`config.mk`:
```
export PLATFORM = asap7
export DESIGN_NAME = ram_access_arbiter
export DESIGN_NICKNAME = d
export VERILOG_FILES = /design/src/rtl/ram_arb_pkg.sv /design/src/rtl/rr_arbiter.sv /design/src/rtl/ram_access_arbiter.sv
export SDC_FILE = /design/constraint.sdc
export NUM_CORES = 1
export LEC_CHECK = 0
export ABC_CLOCK_PERIOD_IN_PS = 560
export BUFFER_PORTS_ARGS = -buffer_cell BUFx2_ASAP7_75t_R
export CAP_MARGIN = 0
export CORE_MARGIN = 1
export CORE_UTILIZATION = 30
export CORNER = BC
export CTS_BUF_LIST = BUFx8_ASAP7_75t_R BUFx16f_ASAP7_75t_R
export DETAILED_ROUTE_END_ITERATION = 8
export GPL_TIMING_DRIVEN = 0
export PLACE_DENSITY_LB_ADDON = 0.05
export SYNTH_ARGS = -nofsm -noshare
export SYNTH_HDL_FRONTEND = slang
export SYNTH_HIERARCHICAL = 1
export SYNTH_MINIMUM_KEEP_SIZE = 0
export SYNTH_SLANG_ARGS = --single-unit
```
`constraint.sdc`:
```
# times in ps, capacitances in fF
create_clock -name clk -period 560 [get_ports clk]
set_clock_uncertainty 15 [all_clocks]
set_input_delay 112 -clock clk [delete_from_list [all_inputs] [get_ports clk]]
set_output_delay 112 -clock clk [all_outputs]
set_load 1 [all_outputs]
```
`src/rtl/ram_arb_pkg.sv`:
```
// ---------------------------------------------------------------------------
// ram_arb_pkg
// Shared types and constants for the RAM access arbiter.
//   state_e            : arbiter FSM states
//   CMD_*              : 2-bit opcodes placed in the top bits of a RAM command
//   DEFAULT_ADDR_SIZE  : default RAM address / data width
//   issues_cmd()       : true for states that drive a command word to the RAM
// ---------------------------------------------------------------------------
package ram_arb_pkg;

  localparam int DEFAULT_ADDR_SIZE = 8;

  localparam logic [1:0] CMD_WR_ADDR = 2'b00;
  localparam logic [1:0] CMD_WR_DATA = 2'b01;
  localparam logic [1:0] CMD_RD_ADDR = 2'b10;
  localparam logic [1:0] CMD_RD_DATA = 2'b11;

  typedef enum logic [2:0] {
    IDLE    = 3'd0,
    WR_ADDR = 3'd1,
    WR_DATA = 3'd2,
    RD_ADDR = 3'd3,
    RD_CMD  = 3'd4,
    RD_WAIT = 3'd5
  } state_e;

  // Each command-issuing state lasts one cycle and owns the RAM strobe.
  function automatic logic issues_cmd(input state_e s);
    return (s == WR_ADDR) || (s == WR_DATA) || (s == RD_ADDR) || (s == RD_CMD);
  endfunction

endpackage

```
`src/rtl/rr_arbiter.sv`:
```
// ---------------------------------------------------------------------------
// rr_arbiter
// Round-robin arbiter: combinational one-hot winner, registered pointer.
// Ports:
//   clk, rst   : clock, asynchronous active-high reset
//   req        : request vector (NUM_REQ bits)
//   advance    : move the pointer to the current winner this cycle
//   grant      : one-hot winner (all zero when no request)
//   grant_idx  : binary index of the winner
//   grant_any  : at least one request present
// After reset the pointer sits at NUM_REQ-1, so requester 0 is searched first.
// ---------------------------------------------------------------------------
module rr_arbiter #(
  parameter int NUM_REQ = 2,
  localparam int PTR_W  = (NUM_REQ > 1) ? $clog2(NUM_REQ) : 1
) (
  input  logic               clk,
  input  logic               rst,
  input  logic [NUM_REQ-1:0] req,
  input  logic               advance,
  output logic [NUM_REQ-1:0] grant,
  output logic [PTR_W-1:0]   grant_idx,
  output logic               grant_any
);

  logic [PTR_W-1:0] ptr_q;
  logic [PTR_W-1:0] cand;

  // Pointer holds the last winner; it only moves when a grant is consumed.
  always_ff @(posedge clk or posedge rst) begin
    if (rst) begin
      ptr_q <= PTR_W'(NUM_REQ - 1);
    end else if (advance && grant_any) begin
      ptr_q <= grant_idx;
    end
  end

  // Search starts one past the pointer and wraps, so the last winner has
  // lowest priority on the next round.
  always_comb begin
    grant     = '0;
    grant_idx = '0;
    grant_any = 1'b0;
    cand      = '0;
    for (int i = 1; i <= NUM_REQ; i++) begin
      cand = PTR_W'((int'(ptr_q) + i) % NUM_REQ);
      if (!grant_any && req[cand]) begin
        grant_any   = 1'b1;
        grant[cand] = 1'b1;
        grant_idx   = cand;
      end
    end
  end

endmodule

```
`src/rtl/ram_access_arbiter.sv`:
```
// ---------------------------------------------------------------------------
// ram_access_arbiter
// Shares the single-port RAM command interface between NUM_REQ requesters.
// Whole write/read transactions are serialised into RAM command words:
//   write : {00,addr} then {01,data}
//   read  : {10,addr} then {11,0}, then wait for ram_tx_valid (with timeout)
// Ports:
//   clk, rst        : clock, asynchronous active-high reset
//   req_valid/ready : per-requester handshake, ready is one-hot, IDLE only
//   req_write       : 1 = write, 0 = read
//   req_addr/wdata  : packed per requester, [i*ADDR_SIZE +: ADDR_SIZE]
//   rsp_valid       : one-cycle one-hot completion pulse to the owner
//   rsp_rdata       : read data (0 for writes and timeouts)
//   rsp_err         : read timed out
//   busy            : FSM not in IDLE
//   ram_din         : registered command word, zero whenever no strobe
//   ram_rx_valid    : registered command strobe
//   ram_dout        : RAM read data
//   ram_tx_valid    : RAM read data valid (only honoured in RD_WAIT)
// ---------------------------------------------------------------------------
module ram_access_arbiter
  import ram_arb_pkg::*;
#(
  parameter int NUM_REQ    = 2,
  parameter int ADDR_SIZE  = DEFAULT_ADDR_SIZE,
  parameter int RD_TIMEOUT = 4
) (
  input  logic                           clk,
  input  logic                           rst,
  input  logic [NUM_REQ-1:0]             req_valid,
  output logic [NUM_REQ-1:0]             req_ready,
  input  logic [NUM_REQ-1:0]             req_write,
  input  logic [NUM_REQ*ADDR_SIZE-1:0]   req_addr,
  input  logic [NUM_REQ*ADDR_SIZE-1:0]   req_wdata,
  output logic [NUM_REQ-1:0]             rsp_valid,
  output logic [ADDR_SIZE-1:0]           rsp_rdata,
  output logic                           rsp_err,
  output logic                           busy,
  output logic [ADDR_SIZE+1:0]           ram_din,
  output logic                           ram_rx_valid,
  input  logic [ADDR_SIZE-1:0]           ram_dout,
  input  logic                           ram_tx_valid
);

  localparam int PTR_W = (NUM_REQ > 1) ? $clog2(NUM_REQ) : 1;
  localparam int CNT_W = $clog2(RD_TIMEOUT + 1);
  localparam logic [CNT_W-1:0] TMO_LAST = CNT_W'(RD_TIMEOUT - 1);

  state_e state_q, state_d;

  logic [NUM_REQ-1:0]   arb_grant;
  logic [PTR_W-1:0]     arb_idx;
  logic                 arb_any;
  logic                 grant_fire;

  logic [PTR_W-1:0]     owner_q;
  logic [NUM_REQ-1:0]   owner_oh;
  logic [ADDR_SIZE-1:0] wdata_q;
  logic [CNT_W-1:0]     tmo_cnt_q;
  logic                 rd_timeout_hit;
  logic [ADDR_SIZE+1:0] ram_din_d;

  logic [ADDR_SIZE-1:0] addr_arr  [NUM_REQ];
  logic [ADDR_SIZE-1:0] wdata_arr [NUM_REQ];

  for (genvar g = 0; g < NUM_REQ; g++) begin : g_unpack
    assign addr_arr[g]  = req_addr[g*ADDR_SIZE +: ADDR_SIZE];
    assign wdata_arr[g] = req_wdata[g*ADDR_SIZE +: ADDR_SIZE];
  end

  rr_arbiter #(
    .NUM_REQ (NUM_REQ)
  ) u_rr_arbiter (
    .clk       (clk),
    .rst       (rst),
    .req       (req_valid),
    .advance   (grant_fire),
    .grant     (arb_grant),
    .grant_idx (arb_idx),
    .grant_any (arb_any)
  );

  // Read gives up on the last allowed RD_WAIT cycle that still has no data.
  assign rd_timeout_hit = (state_q == RD_WAIT) && !ram_tx_valid &&
                          (tmo_cnt_q == TMO_LAST);

  // State register.
  always_ff @(posedge clk or posedge rst) begin
    if (rst) begin
      state_q <= IDLE;
    end else begin
      state_q <= state_d;
    end
  end

  // Next-state logic: every command state is a single cycle.
  always_comb begin
    state_d = state_q;
    case (state_q)
      IDLE: begin
        if (grant_fire) begin
          state_d = req_write[arb_idx] ? WR_ADDR : RD_ADDR;
        end
      end
      WR_ADDR: state_d = WR_DATA;
      WR_DATA: state_d = IDLE;
      RD_ADDR: state_d = RD_CMD;
      RD_CMD:  state_d = RD_WAIT;
      RD_WAIT: begin
        if (ram_tx_valid || rd_timeout_hit) begin
          state_d = IDLE;
        end
      end
      default: state_d = IDLE;
    endcase
  end

  // Handshake and status outputs; requests are only accepted in IDLE.
  always_comb begin
    grant_fire = (state_q == IDLE) && arb_any;
    req_ready  = (state_q == IDLE) ? arb_grant : '0;
    busy       = (state_q != IDLE);
  end

  // Command word for the state being entered. Addresses come straight from
  // the granted requester since the address state always follows the grant.
  always_comb begin
    ram_din_d = '0;
    case (state_d)
      WR_ADDR: ram_din_d = {CMD_WR_ADDR, addr_arr[arb_idx]};
      WR_DATA: ram_din_d = {CMD_WR_DATA, wdata_q};
      RD_ADDR: ram_din_d = {CMD_RD_ADDR, addr_arr[arb_idx]};
      RD_CMD:  ram_din_d = {CMD_RD_DATA, {ADDR_SIZE{1'b0}}};
      default: ram_din_d = '0;
    endcase
  end

  always_comb begin
    owner_oh = '0;
    for (int i = 0; i < NUM_REQ; i++) begin
      owner_oh[i] = (owner_q == PTR_W'(i));
    end
  end

  // Registered datapath: transaction capture, RAM command, timeout counter
  // and the response pulse. ram_din drops to zero with the strobe because
  // the RAM decodes din[9:8] even when rx_valid is low.
  always_ff @(posedge clk or posedge rst) begin
    if (rst) begin
      owner_q      <= '0;
      wdata_q      <= '0;
      tmo_cnt_q    <= '0;
      ram_din      <= '0;
      ram_rx_valid <= 1'b0;
      rsp_valid    <= '0;
      rsp_rdata    <= '0;
      rsp_err      <= 1'b0;
    end else begin
      ram_rx_valid <= issues_cmd(state_d);
      ram_din      <= ram_din_d;
      rsp_valid    <= '0;
      rsp_rdata    <= '0;
      rsp_err      <= 1'b0;

      if (grant_fire) begin
        owner_q <= arb_idx;
        wdata_q <= wdata_arr[arb_idx];
      end

      case (state_q)
        WR_DATA: begin
          rsp_valid <= owner_oh;
        end
        RD_CMD: begin
          tmo_cnt_q <= '0;
        end
        RD_WAIT: begin
          if (ram_tx_valid) begin
            rsp_valid <= owner_oh;
            rsp_rdata <= ram_dout;
          end else begin
            tmo_cnt_q <= tmo_cnt_q + 1'b1;
            if (rd_timeout_hit) begin
              rsp_valid <= owner_oh;
              rsp_err   <= 1'b1;
            end
          end
        end
        default: ;
      endcase
    end
  end

endmodule

```
`asap7_excerpts/config.mk`:
```
# Some lines of asap7/config.mk
# A value set with ?= is a default, which the design's own settings replace.
export DONT_USE_CELLS          = *x1p*_ASAP7* *xp*_ASAP7*
export DONT_USE_CELLS          += SDF* ICG*
export IO_PLACER_H             ?= M4
export IO_PLACER_V             ?= M5
export PLACE_DENSITY ?= 0.60
export MIN_ROUTING_LAYER       ?= M2
export MIN_CLK_ROUTING_LAYER   ?= M4
export MAX_ROUTING_LAYER       ?= M7
```
`asap7_excerpts/tech.lef`:
```
# Some lines of asap7/lef/asap7_tech_1x_201209.lef
LAYER M2
  TYPE ROUTING ;
  DIRECTION HORIZONTAL ;
  WIDTH 0.018 ;
  PITCH 0.045 0.036 ;
END M2
LAYER M3
  TYPE ROUTING ;
  DIRECTION VERTICAL ;
  PITCH 0.036 ;
  WIDTH 0.018 ;
END M3
LAYER M4
  TYPE ROUTING ;
  DIRECTION HORIZONTAL ;
  PITCH 0.048 ;
  WIDTH 0.024 ;
END M4
LAYER M5
  TYPE ROUTING ;
  DIRECTION VERTICAL ;
  PITCH 0.048 ;
  WIDTH 0.024 ;
END M5
LAYER M6
  TYPE ROUTING ;
  DIRECTION HORIZONTAL ;
  PITCH 0.064 ;
  WIDTH 0.032 ;
END M6
LAYER M7
  TYPE ROUTING ;
  DIRECTION VERTICAL ;
  PITCH 0.064 ;
  WIDTH 0.032 ;
  TYPE ROUTING ;
  DIRECTION VERTICAL ;
END M7
# Some lines of asap7/lef/asap7sc7p5t_28_R_1x_220121a.lef
SITE asap7sc7p5t
  CLASS CORE ;
  SIZE 0.054 BY 0.270 ;
END asap7sc7p5t
```
`asap7_excerpts/setRC.tcl`:
```
# Some lines of asap7/setRC.tcl
# Resistance in kohm and capacitance in fF, per um of wire. Final timing uses extracted values instead.
set_layer_rc -layer M2 -resistance 4.62311E-02 -capacitance 1.84542E-01
set_layer_rc -layer M3 -resistance 3.63251E-02 -capacitance 1.53955E-01
set_layer_rc -layer M4 -resistance 2.03083E-02 -capacitance 1.89434E-01
set_layer_rc -layer M5 -resistance 1.93005E-02 -capacitance 1.71593E-01
set_layer_rc -layer M6 -resistance 1.18619E-02 -capacitance 1.76146E-01
set_layer_rc -layer M7 -resistance 1.25311E-02 -capacitance 1.47030E-01
set_wire_rc -signal -resistance 3.23151E-02 -capacitance 1.73323E-01
set_wire_rc -clock -resistance 5.13971E-02 -capacitance 1.44549E-01
```
`asap7_excerpts/cells.lib`:
```
/* Parts of the Liberty data used for synthesis and timing (excerpt, values as in the source).
   Cells: for some kinds of gate, the type with the most instances after synthesis of run 1. Some
   cells of the worst setup path after synthesis of run 1 are included. Delay tables are given for
   some arcs of that path, cut to the rows and columns near its slews and loads. All files have the
   units and conditions of the first. Other cells, attributes and tables are omitted. */
/* asap7/lib/NLDM/asap7sc7p5t_INVBUF_RVT_FF_nldm_220122.lib.gz */
library (asap7sc7p5t_INVBUF_RVT_FF_nldm_211120) {
  delay_model : table_lookup;
  capacitive_load_unit (1,ff);
  leakage_power_unit : "1pW";
  time_unit : "1ps";
  voltage_unit : "1V";
  input_threshold_pct_fall : 50;
  input_threshold_pct_rise : 50;
  nom_temperature : 0;
  nom_voltage : 0.77;
  output_threshold_pct_fall : 50;
  output_threshold_pct_rise : 50;
  slew_lower_threshold_pct_fall : 10;
  slew_lower_threshold_pct_rise : 10;
  slew_upper_threshold_pct_fall : 90;
  slew_upper_threshold_pct_rise : 90;
  operating_conditions (PVT_0P77V_0C) {
    process : 1;
    temperature : 0;
    voltage : 0.77;
  }
  lu_table_template (delay_template_7x7_x1) {
    variable_1 : input_net_transition;
    variable_2 : total_output_net_capacitance;
  }
  cell (BUFx2_ASAP7_75t_R) {
    area : 0.0729;
    pin (Y) {
      direction : output;
      function : "A";
      timing () {
        related_pin : "A";
        timing_sense : positive_unate;
        timing_type : combinational;
        cell_fall (delay_template_7x7_x1) {
          index_1 ("5, 10, 20");
          index_2 ("1.44, 2.88");
          values ( \
            "13.3951, 15.6055", \
            "15.033, 17.2451", \
            "18.1586, 20.3794" \
          );
        }
      }
    }
    pin (A) {
      direction : input;
      capacitance : 0.577042;
    }
  }
  cell (INVx1_ASAP7_75t_R) {
    area : 0.04374;
    leakage_power () {
      value : 32.6162;
    }
    pin (Y) {
      direction : output;
      function : "!A";
      timing () {
        related_pin : "A";
        timing_sense : negative_unate;
        timing_type : combinational;
        cell_fall (delay_template_7x7_x1) {
          index_1 ("5, 10");
          index_2 ("0.72, 1.44, 2.88");
          values ( \
            "4.69356, 6.37879, 9.72935", \
            "5.91043, 7.93671, 11.3697" \
          );
        }
      }
    }
    pin (A) {
      direction : input;
      capacitance : 0.683716;
    }
  }
}
/* asap7/lib/NLDM/asap7sc7p5t_OA_RVT_FF_nldm_211120.lib.gz */
library (asap7sc7p5t_OA_RVT_FF_nldm_211120) {
  lu_table_template (delay_template_7x7_x1) {
    variable_1 : input_net_transition;
    variable_2 : total_output_net_capacitance;
  }
  cell (OA21x2_ASAP7_75t_R) {
    area : 0.10206;
    leakage_power () {
      value : 118.393;
    }
    pin (Y) {
      direction : output;
      function : "(A1 * B) + (A2 * B)";
      timing () {
        related_pin : "A2";
        timing_sense : positive_unate;
        timing_type : combinational;
        cell_fall (delay_template_7x7_x1) {
          index_1 ("5, 10, 20");
          index_2 ("1.44, 2.88");
          values ( \
            "16.8908, 19.3758", \
            "18.2879, 20.7219", \
            "21.2878, 23.7336" \
          );
        }
      }
    }
    pin (A1) {
      direction : input;
      capacitance : 0.618357;
    }
    pin (A2) {
      direction : input;
      capacitance : 0.64849;
    }
    pin (B) {
      direction : input;
      capacitance : 0.636321;
    }
  }
}
/* asap7/lib/NLDM/asap7sc7p5t_SIMPLE_RVT_FF_nldm_211120.lib.gz */
library (asap7sc7p5t_SIMPLE_RVT_FF_nldm_250407) {
  lu_table_template (delay_template_7x7) {
    variable_1 : input_net_transition;
    variable_2 : total_output_net_capacitance;
  }
  cell (AND2x2_ASAP7_75t_R) {
    area : 0.08748;
    pin (Y) {
      direction : output;
      function : "(A * B)";
      timing () {
        related_pin : "A";
        timing_sense : positive_unate;
        timing_type : combinational;
        cell_fall (delay_template_7x7) {
          index_1 ("5, 10, 20");
          index_2 ("1.44, 2.88");
          values ( \
            "14.7889, 17.0451", \
            "16.4898, 18.7461", \
            "19.8157, 22.0731" \
          );
        }
      }
    }
    pin (A) {
      direction : input;
      capacitance : 0.565527;
    }
    pin (B) {
      direction : input;
      capacitance : 0.577011;
    }
  }
  cell (AND3x1_ASAP7_75t_R) {
    area : 0.08748;
    cell_leakage_power : 64.4823;
    leakage_power () {
      value : 64.4823;
    }
    pin (Y) {
      direction : output;
      function : "(A * B * C)";
    }
    pin (A) {
      direction : input;
      capacitance : 0.653322;
    }
    pin (B) {
      direction : input;
      capacitance : 0.612447;
    }
    pin (C) {
      direction : input;
      capacitance : 0.645417;
    }
  }
  cell (NAND2x1_ASAP7_75t_R) {
    area : 0.08748;
    cell_leakage_power : 73.0228;
    leakage_power () {
      value : 73.0228;
    }
    pin (Y) {
      direction : output;
      function : "(!A) + (!B)";
    }
    pin (A) {
      direction : input;
      capacitance : 1.07898;
    }
    pin (B) {
      direction : input;
      capacitance : 1.08055;
    }
  }
}
/* asap7/lib/NLDM/asap7sc7p5t_SEQ_RVT_FF_nldm_220123.lib */
library (asap7sc7p5t_SEQ_RVT_FF_nldm_220123) {
  cell (DFFASRHQNx1_ASAP7_75t_R) {
    area : 0.37908;
    leakage_power () {
      value : 190.671;
    }
    pin (QN) {
      direction : output;
      function : "IQN";
    }
    pin (CLK) {
      direction : input;
      capacitance : 0.503152;
    }
    pin (D) {
      direction : input;
      capacitance : 0.623429;
    }
    pin (RESETN) {
      direction : input;
      capacitance : 0.802909;
    }
    pin (SETN) {
      direction : input;
      capacitance : 1.16446;
    }
    ff (IQN,IQNN) {
      clear : "!SETN";
      clocked_on : "CLK";
      next_state : "!D";
      preset : "!RESETN";
    }
  }
}
```
# [Word-level counts from Yosys, hierarchy flattened]
# Index checks and enable logic that the tools add are counted.
[classes] bitwise=3 addsub=3 n_eq_ne=11 muxes=38 n_lt_le_gt_ge=6 n_reduce_logical=17
[ops] cell="2-to-1 mux 8 bit" n=8
[ops] cell="one-hot mux 10 bit (4 select lines)" n=1
[ops] cell="equality test 3 x 2 -> 1 bit, second input constant" n=5
[ops] cell="2-to-1 mux 1 bit" n=15
[ops] cell="one-hot mux 3 bit (5 select lines)" n=1
[ops] cell="2-to-1 mux 2 bit" n=6
[ops] cell="equality test 3 bit, second input constant" n=3
[ops] cell="2-to-1 mux 3 bit" n=3
[ops] cell="logical AND 1 bit" n=7
[ops] cell="equality test 3 x 1 -> 1 bit, second input constant" n=2
[ops] cell="< comparator 1 x 2 -> 1 bit, second input constant" n=3
[ops] cell="one-hot mux 3 bit (2 select lines)" n=1
[ops] cell="logical OR 1 bit" n=4
[ops] cell="one-hot mux 2 bit (2 select lines)" n=1
[ops] cell="adder 3 x 1 -> 3 bit, second input constant" n=1
[ops] cell="logical NOT 3 bit" n=1
[ops] cell="nonzero test 3 bit" n=1
[ops] cell="adder 1 bit, second input constant" n=2
[ops] cell="demux 1 bit (select 1 bit)" n=2
[ops] cell=">= comparator 1 bit, second input constant" n=2
[ops] cell=">= comparator 2 bit, second input constant" n=1
[ops] cell="logical NOT 1 bit" n=2
[ops] cell="inequality test 2 bit, second input constant" n=1
[ops] cell="inverter 1 -> 2 bit" n=1
[ops] cell="4 further kinds" n=4
[word_totals] elab_cells=88 ff_bits=38 inputBits=47 out_inout_bits=25

# [Longest topological paths before layout]
# Gate-level depths: netlist of run 1.
[depth] word_depth=16 depth_mapped=7 ltp_nobuf=6

# [Modules after synthesis]
# The synthesis of run 1 kept the hierarchy.
[modules_own_cells] mod="ram_access_arbiter" area_per_inst_um2=26.448 cells_per_inst=190 instances=1
[modules_own_cells] mod="rr_arbiter" area_per_inst_um2=1.181 cells_per_inst=11 instances=1

# [Least setup slack after synthesis of run 1]
# No wires, ideal clock.
[synth_timing] kind="input -> output" from="input req_valid[0]" to="output req_ready[1]" arrival_time_ps=162.6 required_ps=433.0 path_buffers=1 path_slack_ps=270.4 stages=4 path_cell_list="INVx1 -> OA21x2 -> BUFx2 -> AND2x2"
[synth_via] elab_chain_len=7 elab_cells_between_ends=11
[synth_rtl] item="start, declared" line_no="ram_access_arbiter.sv:30" text="input logic [NUM_REQ-1:0] req_valid,"
[synth_rtl] item="2-to-1 mux 1 bit (implied by the code) (2 in a row)" line_no="rr_arbiter.sv:47" text="if (!grant_any && req[cand]) begin"
[synth_rtl] item="2-to-1 mux 1 bit" line_no="rr_arbiter.sv:47"
[synth_rtl] item="logical NOT 1 bit" line_no="rr_arbiter.sv:47"
[synth_rtl] item="logical AND 1 bit" line_no="rr_arbiter.sv:47"
[synth_rtl] item="2-to-1 mux 2 bit *" line_no="rr_arbiter.sv:47"
[synth_rtl] item="net arb_grant[1]" line_no="ram_access_arbiter.sv:51" text="logic [NUM_REQ-1:0] arb_grant;"
[synth_rtl] item="2-to-1 mux 2 bit *" line_no="ram_access_arbiter.sv:121" text="req_ready = (state_q == IDLE) ? arb_grant : '0;"
[synth_rtl] item="end, declared" line_no="ram_access_arbiter.sv:31" text="output logic [NUM_REQ-1:0] req_ready,"
# Mark *: on every way through the listed nets, which the timed path passes. The rest lies on a longest branch. The select of a mux whose other input is x is not followed.

# [Worst setup path in the final report of run 1]
# Ends and elaborated chain as after synthesis.

# [The excerpt's cells in the synthesized netlist of run 1]
[synth_cell_usage] cell="INVx1" n=52 area_um2=2.274
[synth_cell_usage] cell="DFFASRHQNx1" n=38 area_um2=14.405
[synth_cell_usage] cell="NAND2x1" n=22 area_um2=1.925
[synth_cell_usage] cell="OA21x2" n=12 area_um2=1.225
[synth_cell_usage] cell="AND3x1" n=12 area_um2=1.050
[synth_cell_usage] cell="BUFx2" n=9 area_um2=0.656
[synth_cell_usage] cell="AND2x2" n=5 area_um2=0.437
[synth_cell_usage] cell="types not in the excerpt (15)" n=51 area_um2=5.657
[synth_cell_usage] cell="all cells" n=201 area_um2=27.629

# [Slew, load and delay along the worst setup path after synthesis of run 1]
# No wires, ideal clock.
[synth_path_start] kind="input -> output" input_arrival_ps=112.0
[synth_path_arcs] cell="INVx1" pins="A -> Y" edges="rise -> fall" in_slew_ps=0.0 fanout=2 load_cap_fF=1.89 arc_delay_ps=5.8 t_out_ps=117.8
[synth_path_arcs] cell="OA21x2" pins="A2 -> Y" edges="fall -> fall" in_slew_ps=9.9 fanout=2 load_cap_fF=1.15 arc_delay_ps=17.8 t_out_ps=135.6
[synth_path_arcs] cell="BUFx2" pins="A -> Y" edges="fall -> fall" in_slew_ps=7.9 fanout=1 load_cap_fF=0.55 arc_delay_ps=13.0 t_out_ps=148.6
[synth_path_arcs] cell="AND2x2" pins="A -> Y" edges="fall -> fall" in_slew_ps=4.9 fanout=1 load_cap_fF=1.00 arc_delay_ps=14.1 t_out_ps=162.6
[synth_path_end] arrival_time_ps=162.6 required_ps=433.0 path_slack_ps=270.4

==> results of run 1 <==
-- per-stage QoR --
stage / instances / instance area (µm²) / setup WS (ps) / hold WS [ps] / utilization, %
final: 385 / 37.4 / 239 / 24.8 / 41.4
after global routing: 385 / 37.4 / 235 / 25.5 / 41.4
after CTS: 385 / 37.4 / 239 / 25.8 / 41.4
after detailed placement: 377 / 36.3 / 239 / 25.7 / 40.2
after global placement: 377 / 36.3 / 239 / 25.4 / 40.2
after floorplan: 237 / 29.2 / 270 / 24.3 / -
-- cell type report --
type                    count  area [µm²]  share of cell area, %
tie cells                  38        1.66                   4.45
multi-input cells          98        10.0                   26.8
repair buffers             70        5.10                   13.7
clock buffers               5       0.875                   2.34
well taps                  70        2.04                   5.46
clock inverters             3       0.160                  0.429
plain buffers              10       0.802                   2.15
flip-flops and latches     38        14.4                   38.5
inverters                  53        2.33                   6.24
-- registers in the layout, indices dropped and copies added, names as in the netlist --
register / flops
rsp_rdata: 8
ram_rx_valid: 1
state_q: 3
ram_din: 10
wdata_q: 8
u_rr_arbiter/ptr_q: 1
rsp_err: 1
tmo_cnt_q: 3
owner_q: 1
rsp_valid: 2
-- metal layers --
layer,vias to the layer above,routed length [µm],track usage [%]
M1,810,-,-
M2,1038,226,11.2
M3,91,249,10.1
M5,0,48,3.15
M7,-,0,0
M6,0,0,0
M4,41,47,2.36
-- synth_stat cells (3+ instances only) --
master       count
AO21x1           5
OA211x2         10
AOI21x1         10
NAND2x1         22
OR3x1            3
AND3x1          12
BUFx2            9
OR2x2            3
INVx1           52
OAI22x1          8
OA21x2          12
AND2x2           5
DFFASRHQNx1     38
-- power by group through the flow --
stage,clock network (mW),logic [mW],registers (mW)
after global placement,0,0.199,0.174
after floorplan,0,0.155,0.171
after global routing,0.0818,0.210,0.174
final,0.0769,0.198,0.172
after detailed placement,0,0.201,0.174
after CTS,0.0788,0.201,0.172
-- worst max-delay path by stage --
stage,start,endpoint,cells after the start
after global placement,req_valid[0],req_ready[1],6
after detailed placement,req_valid[0],req_ready[1],6
after global routing,req_valid[0],req_ready[1],6
final,req_valid[0],req_ready[1],6
after floorplan,req_valid[0],req_ready[1],4
after CTS,req_valid[0],req_ready[1],6
-- logic make-up after synthesis --
| logic type | after synthesis | synth area share, % |
|---|---|---|
| compound gates | 46 | 19.1 |
| buf+inv | 63 | 11.3 |
| flops | 38 | 52.1 |
| other cells | 2 | 0.317 |
| simple gates | 52 | 17.1 |
==> results_dict.tcl, run 1 <==
set metrics [dict create \
    firstDrtPassIters 3 \
    grtUsageTotal_pct 5.40 \
    hold_viol_final 0 \
    syn2layout_area_growth_pct 35.3 \
    fillers 538 \
    start_kind "input pin" \
    status "complete, no violations" \
    regToRegSetupSlack_ps 344 \
    grt_pass1_wl_um 917 \
    slew_headroom_pct 28.1 \
    diodes 0 \
    cts.repair.resized 0 \
    initial_core_util_pct 30.6 \
    grt_pass1_vias 2072 \
    cts-root-buf "BUFx8" \
    fmax_mhz 3110 \
    ant_nets 0 \
    avgSynthCellArea_um2 0.137 \
    r2r_start "u_rr_arbiter/ptr_q$_DFFE_PP1P_" \
    hold_path_class "flip-flop to flip-flop" \
    r2r_end "wdata_q[4]$_DFFE_PP0P_" \
    vias_per_cell 5.14 \
    yosysUniqueCellTypes 22 \
    r2r_cells 6 \
    ctsHtreeMaxLevel 2 \
    hpwl_um 427 \
    p_comb_share_pct 44.3 \
    worst_pin_slew_ps 230 \
    p_leak_nw 16.7 \
    drt-total-wl_um 572 \
    switching_share_pct 37.4 \
    power_frac_clock_pct 17.2 \
    crit_path_max_incr_delay_ps 19 \
    power_uw 446 \
    final_cell_mix "BUFx2 (79), INVx1 (54), DFFASRHQNx1 (38), TIEHIx1 (38), NAND2x1 (22)" \
    critical_path.top_delay_family "buffers and inverters" \
    synth_top_cell_area_share_pct 52.1 \
    clockBufferDepth 2 \
    worstPathCellList "BUFx2 > INVx1 > OA21x2 > BUFx2 > AND2x2 > BUFx2" \
    yosysWarnings 33 \
    internal_power_uw 279 \
    slew_viol_final 0 \
    drive_gt1_share_pct 37.8 \
    power_density_nw_per_um2 11900 \
    routedWlPerCell_um 1.49 \
    io_buffers 70 \
    synth_flop_cell "DFFASRHQNx1" \
    first_iter_violations 38 \
    worstPathMaxFanout 3 \
    endpoint_kind "output port" \
    worstSetupPathType "input pin to output port" \
    cts_setup_buffers 0 \
    grt.overflow.total 0 \
    num-nets-final 361 \
    cp_common_cell "BUFx2" \
    cpMaxStageDelayCell "OA21x2" \
    syn-cell-area_um2 27.6 \
    ir_drop_v 0.00238 \
    num_io_pins 72 \
    synthTopCellsByArea "DFFASRHQNx1 (52%), INVx1 (8.2%), NAND2x1 (7.0%), OA21x2 (4.4%), OAI22x1 (4.2%)" \
    setup_tns_ps 0 \
    seq_area_frac_synth_pct 52.1 \
    layout_min_cycle_time_ps 321 \
    die_area_um2 134 \
    cp_num_buf_inv 4 \
    layout_commonest_cell "BUFx2" \
    gp_congestion 0.507 \
    final_min_period_over_clock_period_pct 57.4 \
    p_switching_uw 167 \
    ys_ff_latch 38 \
    synth_cells 201 \
    cap_viol_max_count 0 \
    grt_setup_unrepaired "no" \
    cts_tree "done" \
    min_from "wdata_q[2]$_DFFE_PP0P_" \
    crit_required_ps 433 \
    clk_pin_slew_ps 12 \
    clk_latency_ps 36 \
    synthArstFlopShare_pct 100 \
    power_frac_seq_pct 38.5 \
    whs_endpoint "ram_din[2]$_DFF_PP0_" \
    grt_start_max_net_pins 38 \
    whs_path_depth 1 \
    vias 1980 \
    die_h_um 11.6 \
    netlist.top_cell.by_area "DFFASRHQNx1" \
    postCtsHoldBufs 0 \
    worstPathArrival_ps 194 \
    setup_viol_count_final 0 \
    clock-sinks 38 \
    drc 0 \
    placementRows 35 \
    numCtsBuffers 5 \
    die_w_um 11.6 \
    core_um2 90.3 \
]
(Power assumes the default switching activity.)
==> inputs of run 2 (changes only) <==
Settings changed: ABC_CLOCK_PERIOD_IN_PS 560 to 270.
Clock period 560 ps to 270 ps, I/O delays scaled along.
==> run 2 against run 1 <==
Net effect: highest routed layer unchanged; critical endpoint unchanged; combinational power up 110%; core utilization rose by 0.081 points; wire length is 0.17% higher.
==> results_dict.tcl, run 2 (synthesis results as in run 1) <==
set metrics [dict create \
    largest-register "ram_din" \
    initial_core_util_pct 30.6 \
    slew_headroom_pct 28.1 \
    vias 1985 \
    die_w_um 11.6 \
    routedWlPerCell_um 1.48 \
    hpwl_um 427 \
    largest_reg_flops 10 \
    final_min_period_over_clock_period_pct 84.1 \
    die_area_um2 134 \
    grt_setup_unrepaired "no" \
    first_iter_violations 42 \
    syn2layout_area_growth_pct 35.6 \
    worstPathMaxFanout 7 \
    worstSetupPathType "flip-flop to output port" \
    cts.repair.resized 0 \
    drt-total-wl_um 573 \
    crit_required_ps 201 \
    clock-sinks 38 \
    cts_tree "done" \
    final_cell_mix "BUFx2 (80), INVx1 (54), DFFASRHQNx1 (38), TIEHIx1 (38), NAND2x1 (22)" \
    setup_tns_ps 0 \
    firstDrtPassIters 3 \
    hold_viol_final 0 \
    fillers 539 \
    clockBufferDepth 2 \
    power_density_nw_per_um2 24700 \
    vias_per_cell 5.14 \
    worstPathArrival_ps 158 \
    grtUsageTotal_pct 5.40 \
    hold_path_class "input pin to flip-flop" \
    ctsHtreeMaxLevel 2 \
    clk_pin_slew_ps 12 \
    endpoint_kind "output port" \
    gp_congestion 0.507 \
    die_h_um 11.6 \
    cap_viol_max_count 0 \
    grt_pass1_vias 2075 \
    place_inst 377 \
    ir_drop_v 0.00494 \
    status "complete, no violations" \
    diodes 0 \
    drive_gt1_share_pct 38.0 \
    placementRows 35 \
    hold_ws_ps 11.7 \
    p_leak_nw 16.7 \
    slew_viol_final 0 \
    clk_latency_ps 36 \
    layout_commonest_cell "BUFx2" \
    start_kind "flip-flop" \
    cts-root-buf "BUFx8" \
    cts_setup_buffers 0 \
    ant_nets 0 \
    layout_min_cycle_time_ps 227 \
    worst_pin_slew_ps 230 \
    setup_viol_count_final 0 \
    num_io_pins 72 \
    grtUsagem4_pct 2.31 \
    m2_usage_pct 11.2 \
    fin_cells 386 \
    numCtsBuffers 5 \
    grt_pass1_wl_um 917 \
    num-nets-final 362 \
    grt-busiest-layer "M2" \
    grt.overflow.total 0 \
    grt_util_m3_pct 10.1 \
    reg.largest.list "ram_din x10, rsp_rdata x8, wdata_q x8" \
    core_um2 90.3 \
    io_buffers 70 \
    fmax_mhz 4400 \
    drc 0 \
    grt_start_max_net_pins 38 \
]
[run 2: changes by cell type in the layout (fill, tap and decap cells not counted), sizes merged]
cell	previous run	this run
BUF	85	86
[run 2: final cells by class]
type | count | area, µm² | share of cell area (%)
Sequential cell | 38 | 14.4 | 38.5
Multi-Input combinational cell | 98 | 10.0 | 26.7
Timing Repair Buffer | 71 | 5.18 | 13.8
Inverter | 53 | 2.33 | 6.23
Tap cell | 70 | 2.04 | 5.45
Tie cell | 38 | 1.66 | 4.44
Clock buffer | 5 | 0.875 | 2.34
Buffer | 10 | 0.802 | 2.14
Clock inverter | 3 | 0.160 | 0.428
[run 2: timing repair]
action / CTS / global route
endpoints found under the setup margin: 0 / 0
hold buffers: 1 / 0
endpoints found under the hold margin: 1 / 0
[run 2: per-stage QoR]
step	setup slack [ps]	power, mW	cell area (µm²)	utilization (%)
final	42.9	0.926	37.5	41.5
after global routing	39.0	0.966	37.5	41.5
after CTS	41.5	0.937	37.5	41.5
after detailed placement	34.6	0.777	36.3	40.2
after global placement	35.8	0.774	36.3	40.2
after floorplan	65.7	0.675	29.2	-
[run 2: final timing paths]
kind,from,to,slack (ps),depth (start not counted)
min in group asynchronous,rst,u_rr_arbiter/ptr_q$_DFFE_PP1P_,12,3
min reg2reg,wdata_q[2]$_DFFE_PP0P_,ram_din[2]$_DFF_PP0_,25,1
max in group asynchronous,rst,ram_din[3]$_DFF_PP0_,131,3
max reg2reg,u_rr_arbiter/ptr_q$_DFFE_PP1P_,wdata_q[4]$_DFFE_PP0P_,54,6
max,state_q[1]$_DFF_PP0_,req_ready[1],43,3
min,ram_dout[2],rsp_rdata[2]$_DFF_PP0_,12,2
[run 2: worst max-delay path, cell delays in order (launching register included)]
cell and delay, ps:
DFFASRHQNx1 57, AND3x2 35, AND2x2 18, BUFx2 13
[run 2: power by group]
group	internal [mW]	total, mW	switching (mW)
registers	0.296	0.356	0.0599
logic	0.196	0.411	0.214
clock network	0.0874	0.160	0.0722
total	0.580	0.926	0.346
[run 2: routing by layer]
metal | up-vias | share of wire, % | routed length, µm
M1 | 812 | - | -
M2 | 1043 | 40 | 227
M3 | 89 | 44 | 250
M4 | 41 | 8.0 | 46
M5 | 0 | 8.4 | 48
M6 | 0 | 0 | 0
M7 | - | 0 | 0
